**src/rtl/seq_match_search.sv**
```systemverilog
// Sequential search controller: scans a DEPTH-entry reference table with one
// shared equality compare per cycle and reports hit/miss plus the lowest matching index.
module seq_match_search #(
    parameter int unsigned DATA_WIDTH = 13,
    parameter int unsigned DEPTH      = 8,
    localparam int unsigned IDX_WIDTH = $clog2(DEPTH)
) (
    input  logic                  clk_i,
    input  logic                  rst_i,
    input  logic                  wr_en_i,
    input  logic [IDX_WIDTH-1:0]  wr_idx_i,
    input  logic [DATA_WIDTH-1:0] wr_data_i,
    input  logic                  clr_i,
    input  logic                  search_valid_i,
    input  logic [DATA_WIDTH-1:0] search_key_i,
    output logic                  search_ready_o,
    output logic                  busy_o,
    output logic                  result_valid_o,
    output logic                  result_hit_o,
    output logic [IDX_WIDTH-1:0]  result_idx_o
);

    typedef enum logic [1:0] {
        IDLE = 2'd0,
        SCAN = 2'd1,
        DONE = 2'd2
    } state_e;

    state_e state_q, state_d;

    logic [DATA_WIDTH-1:0] entry_q [DEPTH];
    logic [DATA_WIDTH-1:0] entry_d [DEPTH];
    logic [DEPTH-1:0]      valid_q, valid_d;

    logic [DATA_WIDTH-1:0] key_q, key_d;
    logic [IDX_WIDTH-1:0]  ptr_q, ptr_d;
    logic                  hit_q, hit_d;
    logic [IDX_WIDTH-1:0]  idx_q, idx_d;
    logic                  ready_q, ready_d;
    logic                  busy_q, busy_d;
    logic                  rvalid_q, rvalid_d;

    logic [DATA_WIDTH-1:0] cmp_entry;
    logic                  cmp_valid;
    logic                  match;
    logic                  last;

    // Table update: clear first so a same-cycle write leaves its entry valid
    always_comb begin
        valid_d = valid_q;
        entry_d = entry_q;
        if (clr_i) begin
            valid_d = '0;
        end
        for (int unsigned i = 0; i < DEPTH; i++) begin
            if (wr_en_i && (wr_idx_i == IDX_WIDTH'(i))) begin
                entry_d[i] = wr_data_i;
                valid_d[i] = 1'b1;
            end
        end
    end

    always_ff @(posedge clk_i or posedge rst_i) begin
        if (rst_i) begin
            valid_q <= '0;
            for (int unsigned i = 0; i < DEPTH; i++) begin
                entry_q[i] <= '0;
            end
        end else begin
            valid_q <= valid_d;
            for (int unsigned i = 0; i < DEPTH; i++) begin
                entry_q[i] <= entry_d[i];
            end
        end
    end

    // Entry selection for the single shared comparator; indices >= DEPTH select nothing
    always_comb begin
        cmp_entry = '0;
        cmp_valid = 1'b0;
        for (int unsigned i = 0; i < DEPTH; i++) begin
            if (ptr_q == IDX_WIDTH'(i)) begin
                cmp_entry = entry_q[i];
                cmp_valid = valid_q[i];
            end
        end
    end

    assign match = cmp_valid && (cmp_entry == key_q);
    assign last  = (ptr_q == IDX_WIDTH'(DEPTH - 1));

    always_ff @(posedge clk_i or posedge rst_i) begin
        if (rst_i) begin
            state_q <= IDLE;
        end else begin
            state_q <= state_d;
        end
    end

    always_comb begin
        state_d = state_q;
        case (state_q)
            IDLE:    if (search_valid_i) state_d = SCAN;
            SCAN:    if (match || last) state_d = DONE;
            DONE:    state_d = IDLE;
            default: state_d = IDLE;
        endcase
    end

    // Registered handshake/status outputs follow the upcoming state
    always_comb begin
        ready_d  = 1'b0;
        busy_d   = 1'b0;
        rvalid_d = 1'b0;
        case (state_d)
            IDLE:    ready_d  = 1'b1;
            SCAN:    busy_d   = 1'b1;
            DONE:    rvalid_d = 1'b1;
            default: ready_d  = 1'b1;
        endcase
    end

    // Key latch, scan pointer and result registers
    always_comb begin
        key_d = key_q;
        ptr_d = ptr_q;
        hit_d = hit_q;
        idx_d = idx_q;
        case (state_q)
            IDLE: begin
                if (search_valid_i) begin
                    key_d = search_key_i;
                    ptr_d = '0;
                end
            end
            SCAN: begin
                if (match) begin
                    hit_d = 1'b1;
                    idx_d = ptr_q;
                end else if (last) begin
                    hit_d = 1'b0;
                    idx_d = '0;
                end else begin
                    ptr_d = ptr_q + IDX_WIDTH'(1);
                end
            end
            default: ;
        endcase
    end

    always_ff @(posedge clk_i or posedge rst_i) begin
        if (rst_i) begin
            key_q    <= '0;
            ptr_q    <= '0;
            hit_q    <= 1'b0;
            idx_q    <= '0;
            ready_q  <= 1'b1;
            busy_q   <= 1'b0;
            rvalid_q <= 1'b0;
        end else begin
            key_q    <= key_d;
            ptr_q    <= ptr_d;
            hit_q    <= hit_d;
            idx_q    <= idx_d;
            ready_q  <= ready_d;
            busy_q   <= busy_d;
            rvalid_q <= rvalid_d;
        end
    end

    assign search_ready_o = ready_q;
    assign busy_o         = busy_q;
    assign result_valid_o = rvalid_q;
    assign result_hit_o   = hit_q;
    assign result_idx_o   = idx_q;

endmodule

```
**config.mk**
```make
export PLATFORM = asap7
export DESIGN_NAME = seq_match_search
export DESIGN_NICKNAME = d
export VERILOG_FILES = /design/src/rtl/seq_match_search.sv
export SDC_FILE = /design/constraint.sdc
export NUM_CORES = 1
export LEC_CHECK = 0
export BUFFER_PORTS_ARGS = -buffer_cell BUFx4_ASAP7_75t_R
export CAP_MARGIN = 40
export CORE_MARGIN = 1
export CORE_UTILIZATION = 45
export CORNER = BC
export CTS_CLUSTER_SIZE = 14
export DETAILED_ROUTE_END_ITERATION = 12
export SLEW_MARGIN = 20
export SYNTH_ARGS = -nofsm -noshare
export SYNTH_HDL_FRONTEND = slang
export SYNTH_SLANG_ARGS = --single-unit
```
**constraint.sdc**
```tcl
# times in ps, capacitances in fF
create_clock -name clk_i -period 649 [get_ports clk_i]
set_input_delay 162.25 -clock clk_i [delete_from_list [all_inputs] [get_ports clk_i]]
set_output_delay 162.25 -clock clk_i [all_outputs]
set_load 2 [all_outputs]
```
Word level (Yosys, flattened, before mapping)
Index checks and enable logic that the tools add are counted.
{"block": "totals", "regBits": 137, "in_bits": 34}
{"block": "classes", "muxes": 39, "add_sub_neg": 1, "n_reduce_logical": 27, "eq_ne": 21}
{"cell": "2-to-1 mux 13 bit", "count": 8}
{"cell": "equality test 3 bit, second input constant", "count": 8}
{"cell": "2-to-1 mux 1 bit", "count": 21}
{"cell": "nonzero test 2 bit", "count": 10}
{"cell": "2-to-1 mux 3 bit", "count": 5}
{"cell": "equality test 13 bit", "count": 1}
{"cell": "equality test 3 x 2 -> 1 bit, second input constant", "count": 4}
{"cell": "logical AND 1 bit", "count": 9}
{"cell": "2-to-1 mux 8 bit", "count": 1}
{"cell": "equality test 3 x 1 -> 1 bit, second input constant", "count": 2}
{"cell": "zero test 3 bit", "count": 2}
{"cell": "inequality test 2 bit, second input constant", "count": 3}
{"cell": "case mux 3 bit (2 select lines)", "count": 1}
{"cell": "equality test 2 x 1 -> 1 bit, second input constant", "count": 2}
{"cell": "2-to-1 mux 2 bit", "count": 2}
{"cell": "case mux 2 bit (2 select lines)", "count": 1}
{"cell": "AND reduction 2 bit", "count": 2}
{"cell": "AND reduction 4 bit", "count": 1}
{"cell": "adder 3 x 1 -> 3 bit, second input constant", "count": 1}
{"cell": "equality test 2 bit, second input constant", "count": 1}
{"cell": "zero test 2 bit", "count": 1}
{"cell": "OR reduction 2 bit", "count": 1}
{"cell": "logical OR 1 bit", "count": 1}

Logic depth before layout (Yosys ltp)
Gate-level depths: netlist (run 1).
{"block": "logic_depth", "ltp_word": 17, "depth_mapped": 10}

Least setup slack after synthesis (run 1)
Ideal clock, no wire load.
{"block": "synth_timing", "path_kind": "input to register", "startpoint": "input port wr_idx_i[2]", "endpoint": "register entry_q[91] (netlist name)", "setup_slack_ps": 357.0, "cell_stages": 7, "n_path_buf": 2, "t_arrival_ps": 277.3, "cell_sequence": "INVx1 -> NAND2x1 -> OR3x1 -> BUFx2 -> BUFx2 -> NAND2x1 -> OA21x2"}
{"block": "synth_between", "elab_chain_len": 2}
{"element": "from (decl)", "line": "11", "text": "input logic [IDX_WIDTH-1:0] wr_idx_i,"}
{"element": "zero test 3 bit", "line": "56", "text": "if (wr_en_i && (wr_idx_i == IDX_WIDTH'(i))) begin"}
{"element": "logical AND 1 bit", "line": "56"}
{"element": "to (signal, indexed assignment)", "line": "72", "text": "entry_q[i] <= entry_d[i];"}
{"element": "to (decl)", "line": "31", "text": "logic [DATA_WIDTH-1:0] entry_q [DEPTH];"}
Every way passes these cells.
A chain may end at the register's enable or synchronous reset.

Worst setup path after layout (run 1)
{"block": "layout_timing", "startpoint": "register ptr_q[1]", "endpoint": "register idx_q[2], in the netlist result_idx_o[2]"}
{"block": "layout_between", "elab_chain_len": 13, "word_cells_on_any_way": 29, "cone_classes": "eq/ne: 8; mux: 17; reduce/logical: 4"}
{"element": "from (decl)", "line": "36", "text": "logic [IDX_WIDTH-1:0] ptr_q, ptr_d;"}
{"element": "from (signal assigned)", "line": "162", "text": "ptr_q <= ptr_d;"}
{"element": "zero test 3 bit", "line": "82", "text": "if (ptr_q == IDX_WIDTH'(i)) begin"}
{"element": "2-to-1 mux 13 bit (8 in series)", "line": "82"}
{"element": "equality test 13 bit", "line": "89", "text": "assign match = cmp_valid && (cmp_entry == key_q);"}
{"element": "logical AND 1 bit", "line": "89"}
{"element": "nonzero test 2 bit (no source line)"}
{"element": "AND reduction 2 bit (no source line)"}
{"element": "to (signal assigned)", "line": "164", "text": "idx_q <= idx_d;"}
{"element": "to (decl)", "line": "38", "text": "logic [IDX_WIDTH-1:0] idx_q, idx_d;"}
Parallel ways exist; a longest one is shown, timed or not.

==> flow_metrics.py, run 1 <==
metrics = {
    "cells_and_area": {
        "drive_above_1_share_pct": 32.7,
        "antenna_cells": 0,
        "multiInputGateArea_um2": 46.0,
        "area_growth_pct": 16.6,
        "seq_area_um2": 51.2,
        "num-nets-final": 877,
        "final.fill_count": 1154,
        "final_util_pct": 53.8,
    },
    "setup_path": {
        "r2r_start": "ptr_q[1]",
        "end_kind": "register",
        "path_class": "register to register",
        "worstPathBufferInverterCount": 1,
        "path_cells": "INVx2 -> OA211x2 -> OR3x1 -> NAND3x1 -> AND4x1 -> AND5x2 -> AND4x1 -> AO221x2",
        "startpoint": "ptr_q[1]",
        "cp_max_fo": 30,
        "crit_required_ps": 695,
        "max_stage_delay_ps": 94,
        "worst-path-stages": 8,
        "r2r_slack_ps": 261,
        "crit_arrival_ps": 433,
        "startpoint_type": "register",
        "critical-path-slowest-cell": "DFFASRHQNx1",
        "r2r_end": "result_idx_o[2]",
        "critical-path-top-delay-family": "simple AND/OR/NAND/NOR gates",
        "endpoint": "result_idx_o[2]",
        "r2r_cells": 8,
        "crit_top_cell": "AND4x1",
    },
    "logic_synthesis": {
        "synthTopCellsByCount": "NAND2x1 (140), DFFASRHQNx1 (135), OA21x2 (121)",
        "synth.area.top_cells": "DFFASRHQNx1 (49%), OA21x2 (12%), NAND2x1 (12%)",
        "syn_area_um2": 104,
        "synth_adder_area_share_pct": 0,
        "netlist.area_leader.share_pct": 49.4,
        "netlist_instances": 685,
        "ys_types": 40,
        "ys.flop_type": "DFFASRHQNx1",
        "yosysSeqAreaShare_pct": 49.4,
        "synth_top_area_cell": "DFFASRHQNx1",
        "synth-simple-area-share_pct": 21.8,
        "synth_comb_area_leader": "simple AND/OR/NAND/NOR gates",
        "synth-seq-cells": 135,
        "synth_xor_area_share_pct": 1.08,
        "synthArstFlopShare_pct": 100,
        "avgSynthCellArea_um2": 0.151,
        "yosysMostFrequentCell": "NAND2x1",
        "synth_compound_area_share_pct": 21.6,
        "yosysWarnings": 1,
    },
    "grt": {
        "grt_pass1_wl_um": 3470,
        "grt-ovfl-total": 0,
        "grt_pass1_vias": 6284,
        "grt_start_max_net_pins": 63,
        "grt.total_usage_pct": 9.20,
    },
    "detailed_routing": {
        "antenna_left": 0,
        "drt_wl_total_um": 2190,
        "dr_total_vias": 7080,
        "drtPass1Iterations": 4,
        "drt_iter0_markers": 166,
        "routed_via_density": 7.33,
        "drt-wirelength-per-cell_um": 2.27,
        "drc": 0,
    },
    "sta": {
        "fin_worst_skew_ps": 4.80,
        "whs_ps": 39.3,
        "rsz0062_at_grt": "no",
        "setup_violations": 0,
        "fmax_ghz": 2.58,
        "worst_pin_slew_ps": 138,
        "setup_slack_ps": 261,
        "finalSetupTns_ps": 0,
        "drv_slew": 0,
        "fin_crit_sh_pct": 59.7,
        "finalHoldViolCount": 0,
        "layout_min_cycle_time_ps": 388,
        "relSlewSlack_pct": 56.9,
    },
    "cts": {
        "cts_tree": "done",
        "clk_pin_slew_worst_paths_ps": 11,
        "ctsHoldBuffers": 0,
        "cts_inserted_buffers": 17,
        "cts.htree.levels": 4,
        "ctsLongestPathBuffers": 2,
        "cts_sinks": 135,
        "postCtsResizedCells": 0,
        "cts_setup_buffers": 0,
        "clock-root-buffer": "BUFx4",
        "worstSkewPairLatency_ps": 63,
    },
    "pwr": {
        "clkPwrFrac_pct": 24.7,
        "p_int_w": 0.000913,
        "total_power_w": 0.00138,
        "p_leak_nw": 64.5,
        "seq_power_share_pct": 32.9,
        "power_frac_comb_pct": 42.4,
        "p_switching_w": 0.000467,
        "vdd_drop_max_mv": 4.56,
        "swShare_pct": 33.8,
        "power.density_nw_per_um2": 11400,
    },
    "run_status": {
        "status": "finished clean",
    },
    "placement": {
        "gp_congestion": 0.582,
        "hpwl_um": 1480,
        "place_ws_ps": 260,
        "io_buffers": 40,
    },
    "die": {
        "die_area_um2": 295,
        "core_area_um2": 225,
        "row_count": 55,
        "initial_core_util_pct": 46.1,
        "die_width_um": 17.2,
        "boundaryPins": 41,
        "die-height_um": 17.2,
    },
    "run": {
        "cap_violations": 0,
    },
    "worst_hold_path": {
        "hold_class": "register to register",
    },
}
[worst register-to-register path, stage delays in order (launching register included)]
cell         delay (ps)
DFFASRHQNx1          94
INVx2                71
OA211x2              57
OR3x1                25
NAND3x1              15
AND4x1               26
AND5x2               40
AND4x1               27
AO221x2              17
[per-layer routing]
layer	vias up	track usage, %	wire, µm
M2	4191	23.6	953
M3	336	17.6	1060
M6	0	0	0
M4	38	2.30	143
M7	-	0	0
M5	0	1.76	33
M1	2515	-	-
[final cells by class]
| cell class | count | area share, % |
|---|---|---|
| flip-flops and latches | 135 | 42.4 |
| well taps | 110 | 2.66 |
| inverters | 45 | 1.67 |
| multi-input cells | 454 | 38.1 |
| clock buffers | 28 | 4.15 |
| tie cells | 135 | 4.89 |
| repair buffers | 55 | 5.91 |
| clock inverters | 4 | 0.290 |
[flip-flops by register name (all words and copies together), names as in the netlist]
signal and cells:
entry_q 104, key_q 13, valid_q 8, ptr_q 3, result_idx_o 3, result_hit_o 1
result_valid_o 1, search_ready_o 1, state_q 1
[stage by stage]
step,area [µm²],cells
floorplan,109,819
global placement,113,923
detailed placement,115,933
CTS,120,965
global route,121,966
finish,121,966
[power groups by stage]
| stage | Clock [W] | Combinational (W) | Sequential (W) |
|---|---|---|---|
| 6_report | 0.000341 | 0.000585 | 0.000455 |
| 5_1_grt | 0.000353 | 0.000609 | 0.000459 |
| 4_1_cts | 0.000344 | 0.000577 | 0.000455 |
| 3_5_place_dp | 0 | 0.000575 | 0.000460 |
| 3_3_place_gp | 0 | 0.000567 | 0.000460 |
| 2_1_floorplan | 0 | 0.000539 | 0.000450 |
[placed cells by master, fill, tap and decap left out, drive strengths merged]
cell and count:
NAND2 142, DFFASRHQN 135, TIEHI 135, OA21 121, BUF 83, INV 49, OR3 44, OA211 23
AND2 17, OAI21 15, AND4 14, AO21 14, AND3 7, NOR2 7, OA22 6, OR4 5
XNOR2 5, AO221 5, AO32 4, AOI21 4, OR2 3, NAND3 3, AND5 3, AO211 2
XOR2 2, AOI211 2, AO22 2, OA33 1, AO33 1, OAI22 1, OA31 1
[logic make-up after synthesis]
logic type,Yosys count
xor+xnor,7
buf+inv,95
flops,135
other cells,1
compound gates,202
simple gates,245
[how the worst min path moves through the flow]
stage | from | to | slack [ps] | depth (start not counted)
2_1_floorplan | valid_q[0] | valid_q[0] | 36 | 1
3_3_place_gp | valid_q[3] | valid_q[3] | 39 | 1
3_5_place_dp | valid_q[3] | valid_q[3] | 38 | 1
4_1_cts | valid_q[3] | valid_q[3] | 39 | 1
5_1_grt | valid_q[3] | valid_q[3] | 40 | 1
6_report | valid_q[3] | valid_q[3] | 39 | 1
(Power assumes the default switching activity.)
==> inputs of run 2 (changes only) <==
==> constraint.sdc (replaced) <==
# times in ps, capacitances in fF
create_clock -name clk_i -period 378 [get_ports clk_i]
set_input_delay 94.5 -clock clk_i [delete_from_list [all_inputs] [get_ports clk_i]]
set_output_delay 94.5 -clock clk_i [all_outputs]
set_load 2 [all_outputs]
==> run 2 against run 1 <==
Sequential power up 71%. Highest routed layer unchanged. Critical path depth up 1. Register-to-register slack worse by 200 ps. Largest cell class unchanged.
==> flow_metrics.py, run 2 (same netlist as run 1, synthesis figures left out) <==
metrics = {
    "run_status": {
        "status": "finished clean",
    },
    "cts": {
        "postCtsResizedCells": 0,
        "cts_inserted_buffers": 17,
        "cts_tree": "done",
        "worstSkewPairLatency_ps": 63,
        "clock-root-buffer": "BUFx4",
        "cts.htree.levels": 4,
        "cts_sinks": 135,
        "cts_setup_buffers": 0,
        "clk_pin_slew_worst_paths_ps": 12,
        "ctsLongestPathBuffers": 2,
        "ctsHoldBuffers": 0,
    },
    "sta": {
        "drv_slew": 0,
        "setup_slack_ps": 58.9,
        "fin_worst_skew_ps": 3.86,
        "worst_pin_slew_ps": 115,
        "layout_min_cycle_time_ps": 319,
        "fmax_ghz": 3.13,
        "finalHoldViolCount": 0,
        "finalSetupTns_ps": 0,
        "fin_crit_sh_pct": 84.4,
        "setup_violations": 0,
        "rsz0062_at_grt": "no",
        "relSlewSlack_pct": 64.0,
    },
    "cells_and_area": {
        "reg_top3": "entry_q (104), key_q (13), valid_q (8)",
        "largest_register": "entry_q",
        "multiInputGateArea_um2": 46.0,
        "seq_area_um2": 51.2,
        "antenna_cells": 0,
        "layout_commonest_cell": "NAND2x1",
        "num-nets-final": 883,
        "drive_above_1_share_pct": 33.2,
        "most-common-layout-cells": "NAND2x1 (140), DFFASRHQNx1 (135), TIEHIx1 (135)",
        "final.fill_count": 1172,
        "largest_reg_flops": 104,
        "area_growth_pct": 15.8,
        "final_util_pct": 53.4,
    },
    "setup_path": {
        "crit_arrival_ps": 366,
        "startpoint_type": "register",
        "r2r_cells": 9,
        "path_class": "register to register",
        "cp_max_fo": 17,
        "crit_required_ps": 425,
        "end_kind": "register",
    },
    "worst_hold_path": {
        "hold_class": "register to register",
        "whs_path_depth": 1,
    },
    "die": {
        "die-height_um": 17.2,
        "initial_core_util_pct": 46.1,
        "row_count": 55,
        "die_area_um2": 295,
        "die_width_um": 17.2,
        "boundaryPins": 41,
        "core_area_um2": 225,
    },
    "pwr": {
        "seq_power_share_pct": 33.1,
        "power.density_nw_per_um2": 19600,
        "p_leak_nw": 61.6,
        "p_int_w": 0.00153,
        "vdd_drop_max_mv": 6.29,
        "p_switching_w": 0.000815,
        "power_frac_comb_pct": 43.1,
        "swShare_pct": 34.7,
        "clkPwrFrac_pct": 23.7,
    },
    "detailed_routing": {
        "drt_iter0_markers": 161,
        "drc": 0,
        "drt-wirelength-per-cell_um": 2.25,
        "routed_via_density": 7.20,
        "dr_total_vias": 6999,
        "drtPass1Iterations": 6,
        "antenna_left": 0,
        "drt_wl_total_um": 2190,
    },
    "placement": {
        "io_buffers": 40,
        "place_ws_ps": 67.8,
        "hpwl_um": 1430,
        "gp_congestion": 0.572,
    },
    "grt": {
        "grt_start_max_net_pins": 40,
        "grt.total_usage_pct": 9.11,
        "grt_pass1_vias": 6369,
        "grt-ovfl-total": 0,
        "grt_pass1_wl_um": 3470,
    },
    "run": {
        "cap_violations": 0,
    },
}
## run 2: final timing paths
path	startpoint	end	slack [ps]
setup / recovery	ptr_q[0]	result_idx_o[2]	59
hold / removal	valid_q[5]	valid_q[5]	38
setup reg to reg	ptr_q[0]	result_idx_o[2]	59
hold reg to reg	valid_q[5]	valid_q[5]	38
max in group asynchronous	rst_i	search_ready_o	262
min in group asynchronous	rst_i	entry_q[61]	49
## run 2: per-stage QoR
step                hold WS (ps)  power (W)  instance area [µm²]  std cells
floorplan                   36.4    0.00169                  109        819
global placement            37.9    0.00179                  114        939
detailed placement          38.1    0.00179                  115        940
CTS                         38.3    0.00235                  120        972
global route                39.3    0.00242                  120        972
finish                      38.2    0.00235                  120        972
## run 2: power by group through the flow
stage / Sequential (W) / Combinational [W] / Clock (W)
after floorplan: 0.000768 / 0.000925 / 0
after global placement: 0.000787 / 0.00100 / 0
after detailed placement: 0.000786 / 0.00101 / 0
after CTS: 0.000778 / 0.00101 / 0.000565
after global routing: 0.000786 / 0.00106 / 0.000580
final: 0.000778 / 0.00101 / 0.000558
## run 2: area by class of cell
type / count / area share (%)
clock inverters: 9 / 0.632
flip-flops and latches: 135 / 42.7
multi-input cells: 454 / 38.4
inverters: 45 / 1.68
well taps: 110 / 2.67
repair buffers: 61 / 5.42
tie cells: 135 / 4.92
clock buffers: 23 / 3.65
## run 2: routing by layer
metal	vias up	wire [µm]	global-route usage [%]
M7	-	0	0
M6	0	0	0
M5	0	34	1.63
M4	31	150	2.24
M3	331	1080	18.2
M2	4110	925	22.5
M1	2527	-	-
## run 2: critical path: stages (launching register included)
cell and delay [ps]:
DFFASRHQNx1 81, BUFx6f 30, NOR2x1 11, AO33x2 31, OR3x1 25, OR3x1 21, OA211x2 27, AND5x2 26
NAND2x2 17, AO221x2 25
==> inputs of run 3 (changes only) <==
--- a/config.mk
+++ b/config.mk
@@ -5,6 +5,7 @@
 export SDC_FILE = /design/constraint.sdc
 export NUM_CORES = 1
 export LEC_CHECK = 0
+export ABC_AREA = 1
 export BUFFER_PORTS_ARGS = -buffer_cell BUFx4_ASAP7_75t_R
 export CAP_MARGIN = 40
 export CORE_MARGIN = 1
==> constraint.sdc (replaced) <==
# times in ps, capacitances in fF
create_clock -name clk_i -period 295 [get_ports clk_i]
set_input_delay 73.75 -clock clk_i [delete_from_list [all_inputs] [get_ports clk_i]]
set_output_delay 73.75 -clock clk_i [all_outputs]
set_load 2 [all_outputs]
==> run 3 against run 2 <==
Sequential cell count is the same. Critical path depth is 5 higher. Register-to-register slack worse by 48 ps. Global-route usage is 1.3 points higher. Critical path type unchanged. Largest cell class is now multi-input gates. Largest power group unchanged. Highest routed layer unchanged.
==> flow_metrics.py, run 3 <==
metrics = {
    "logic_synthesis": {
        "yosysWarnings": 1,
        "avgSynthCellArea_um2": 0.139,
        "netlist.area_leader.share_pct": 43.8,
        "synthArstFlopShare_pct": 100,
        "netlist_instances": 837,
        "synth.area.top_cells": "DFFASRHQNx1 (44%), NOR2x1 (9.8%), AO21x1 (9.2%)",
        "synthTopCellsByCount": "DFFASRHQNx1 (135), NOR2x1 (131), AO21x1 (123)",
        "ys.flop_type": "DFFASRHQNx1",
        "synth-seq-cells": 135,
        "ys_types": 31,
        "yosysSeqAreaShare_pct": 43.8,
        "synth_top_area_cell": "DFFASRHQNx1",
        "yosysMostFrequentCell": "DFFASRHQNx1",
        "syn_area_um2": 117,
    },
    "cells_and_area": {
        "area_growth_pct": 18.6,
        "largest_register": "entry_q",
        "reg_top3": "entry_q (104), key_q (13), valid_q (8)",
        "drive_above_1_share_pct": 16.6,
        "num-nets-final": 1088,
        "largest_reg_flops": 104,
        "antenna_cells": 0,
        "most-common-layout-cells": "DFFASRHQNx1 (135), TIEHIx1 (135), NOR2x1 (130)",
        "final.fill_count": 1338,
    },
    "cts": {
        "cts_inserted_buffers": 17,
        "ctsLongestPathBuffers": 2,
        "worstSkewPairLatency_ps": 65,
        "cts_tree": "done",
        "cts_sinks": 135,
        "cts.htree.levels": 4,
        "clk_pin_slew_worst_paths_ps": 13,
        "clock-root-buffer": "BUFx4",
    },
    "grt": {
        "grt_pass1_wl_um": 4130,
        "grt.total_usage_pct": 10.4,
        "grt-ovfl-total": 0,
        "grt_pass1_vias": 6990,
        "grt_start_max_net_pins": 46,
    },
    "die": {
        "die-height_um": 18.1,
        "initial_core_util_pct": 45.7,
        "core_area_um2": 255,
        "boundaryPins": 41,
        "die_area_um2": 328,
        "die_width_um": 18.1,
        "row_count": 59,
    },
    "pwr": {
        "swShare_pct": 43.9,
        "p_switching_w": 0.00141,
        "seq_power_share_pct": 28.9,
        "p_int_w": 0.00180,
        "power.density_nw_per_um2": 23100,
        "vdd_drop_max_mv": 10.6,
        "p_leak_nw": 68.3,
        "power_frac_comb_pct": 48.4,
        "clkPwrFrac_pct": 22.7,
    },
    "sta": {
        "fin_crit_sh_pct": 96.3,
        "fin_worst_skew_ps": 5.82,
        "whs_ps": 17.4,
        "fmax_ghz": 3.52,
        "setup_violations": 0,
        "finalSetupTns_ps": 0,
        "rsz0062_at_grt": "no",
        "relSlewSlack_pct": 69.6,
        "worst_pin_slew_ps": 97.3,
        "finalHoldViolCount": 0,
        "layout_min_cycle_time_ps": 284,
        "setup_slack_ps": 10.8,
        "drv_slew": 0,
    },
    "setup_path": {
        "cp_max_fo": 7,
        "crit_required_ps": 341,
        "end_kind": "register",
        "r2r_cells": 14,
        "crit_arrival_ps": 330,
        "path_class": "register to register",
        "startpoint_type": "register",
    },
    "detailed_routing": {
        "drtPass1Iterations": 4,
        "drt-wirelength-per-cell_um": 2.31,
        "drt_iter0_markers": 190,
        "drc": 0,
        "routed_via_density": 6.84,
        "dr_total_vias": 8109,
        "antenna_left": 0,
        "drt_wl_total_um": 2740,
    },
    "placement": {
        "place_ws_ps": 2.27,
        "hpwl_um": 1990,
        "io_buffers": 40,
        "gp_congestion": 0.594,
    },
    "run": {
        "cap_violations": 0,
    },
    "run_status": {
        "status": "finished clean",
    },
    "worst_hold_path": {
        "hold_class": "input pin to asynchronous set/reset pin",
    },
}
-- run 3: logic make-up (layout without fill, tap and decap cells) --
kind of cell | Yosys count | count (layout) | share of synthesized area [%]
xor gates and xnor gates | 7 | 7 | 0.962
and+or+nand+nor | 361 | 361 | 31.8
DFF | 135 | 135 | 43.8
AOI/OAI and AO/OA | 186 | 186 | 16.2
buffers and inverters | 147 | 243 | 7.20
other | 1 | 135 | 0.0375
-- run 3: path summary, 6_finish.rpt --
path	start	endpoint	slack, ps
max in group asynchronous	rst_i	entry_q[40]	202
worst min-delay path	rst_i	entry_q[37]	17
worst min register to register	result_idx_o[1]	result_idx_o[1]	38
worst max-delay path	ptr_q[1]	ptr_q[0]	11
min in group clk_i	clr_i	valid_q[3]	26
worst max register to register	ptr_q[1]	ptr_q[0]	11
-- run 3: final cells by class --
type	instances	area [µm²]	share of cell area, %
clock buffer	19	3.78	2.73
clock inverter	13	1.94	1.40
inverter	116	5.34	3.86
multi-input combinational	554	57.2	41.3
sequential	135	51.2	37.0
tap	118	3.44	2.49
tie	135	5.90	4.27
timing repair buffer	95	9.65	6.98
-- run 3: metrics by stage --
stage | cells | cell area, µm² | power [W] | util [%]
after CTS | 1170 | 137 | 0.00317 | 53.6
after global routing | 1185 | 138 | 0.00330 | 54.2
after floorplan | 971 | 123 | 0.00223 | -
after global placement | 1136 | 131 | 0.00244 | 51.2
final | 1185 | 138 | 0.00320 | 54.2
after detailed placement | 1137 | 131 | 0.00244 | 51.3
-- run 3: power groups by stage --
stage               clock (W)  sequential (W)  combinational (W)
floorplan                   0        0.000919            0.00131
global placement            0        0.000940            0.00150
detailed placement          0        0.000939            0.00150
CTS                  0.000730        0.000927            0.00151
global route         0.000753        0.000936            0.00162
finish               0.000726        0.000927            0.00155
-- run 3: critical path: stages, from the launching register on --
cell,delay [ps]
DFFASRHQNx1,42
BUFx6f,20
INVx5,10
NOR2x2,22
NAND2x2,22
OAI22x1,16
NOR2x1,12
NAND2x1,16
XOR2x2,28
NAND2x1,8
NOR2x1,9
NAND2x1,11
OAI21x1,23
NAND3x1,11
NAND2x1,9
-- run 3: metal layers --
layer  up-vias  wire length, µm  global-route usage (%)
M1        3014                -                       -
M2        4595             1170                    27.6
M3         463             1300                    19.5
M4          37              235                    2.18
M5           0               39                    1.73
M6           0                0                       0
M7           -                0                       0
-- run 3: what timing repair did --
item                                    CTS  global route
setup buffers                             1            16
hold buffers                              0             0
endpoints found under the hold margin     0             0
pin swaps                                 0             4
gates cloned                              0             0
resized for setup                         0             5
endpoints found under the setup margin    4             8
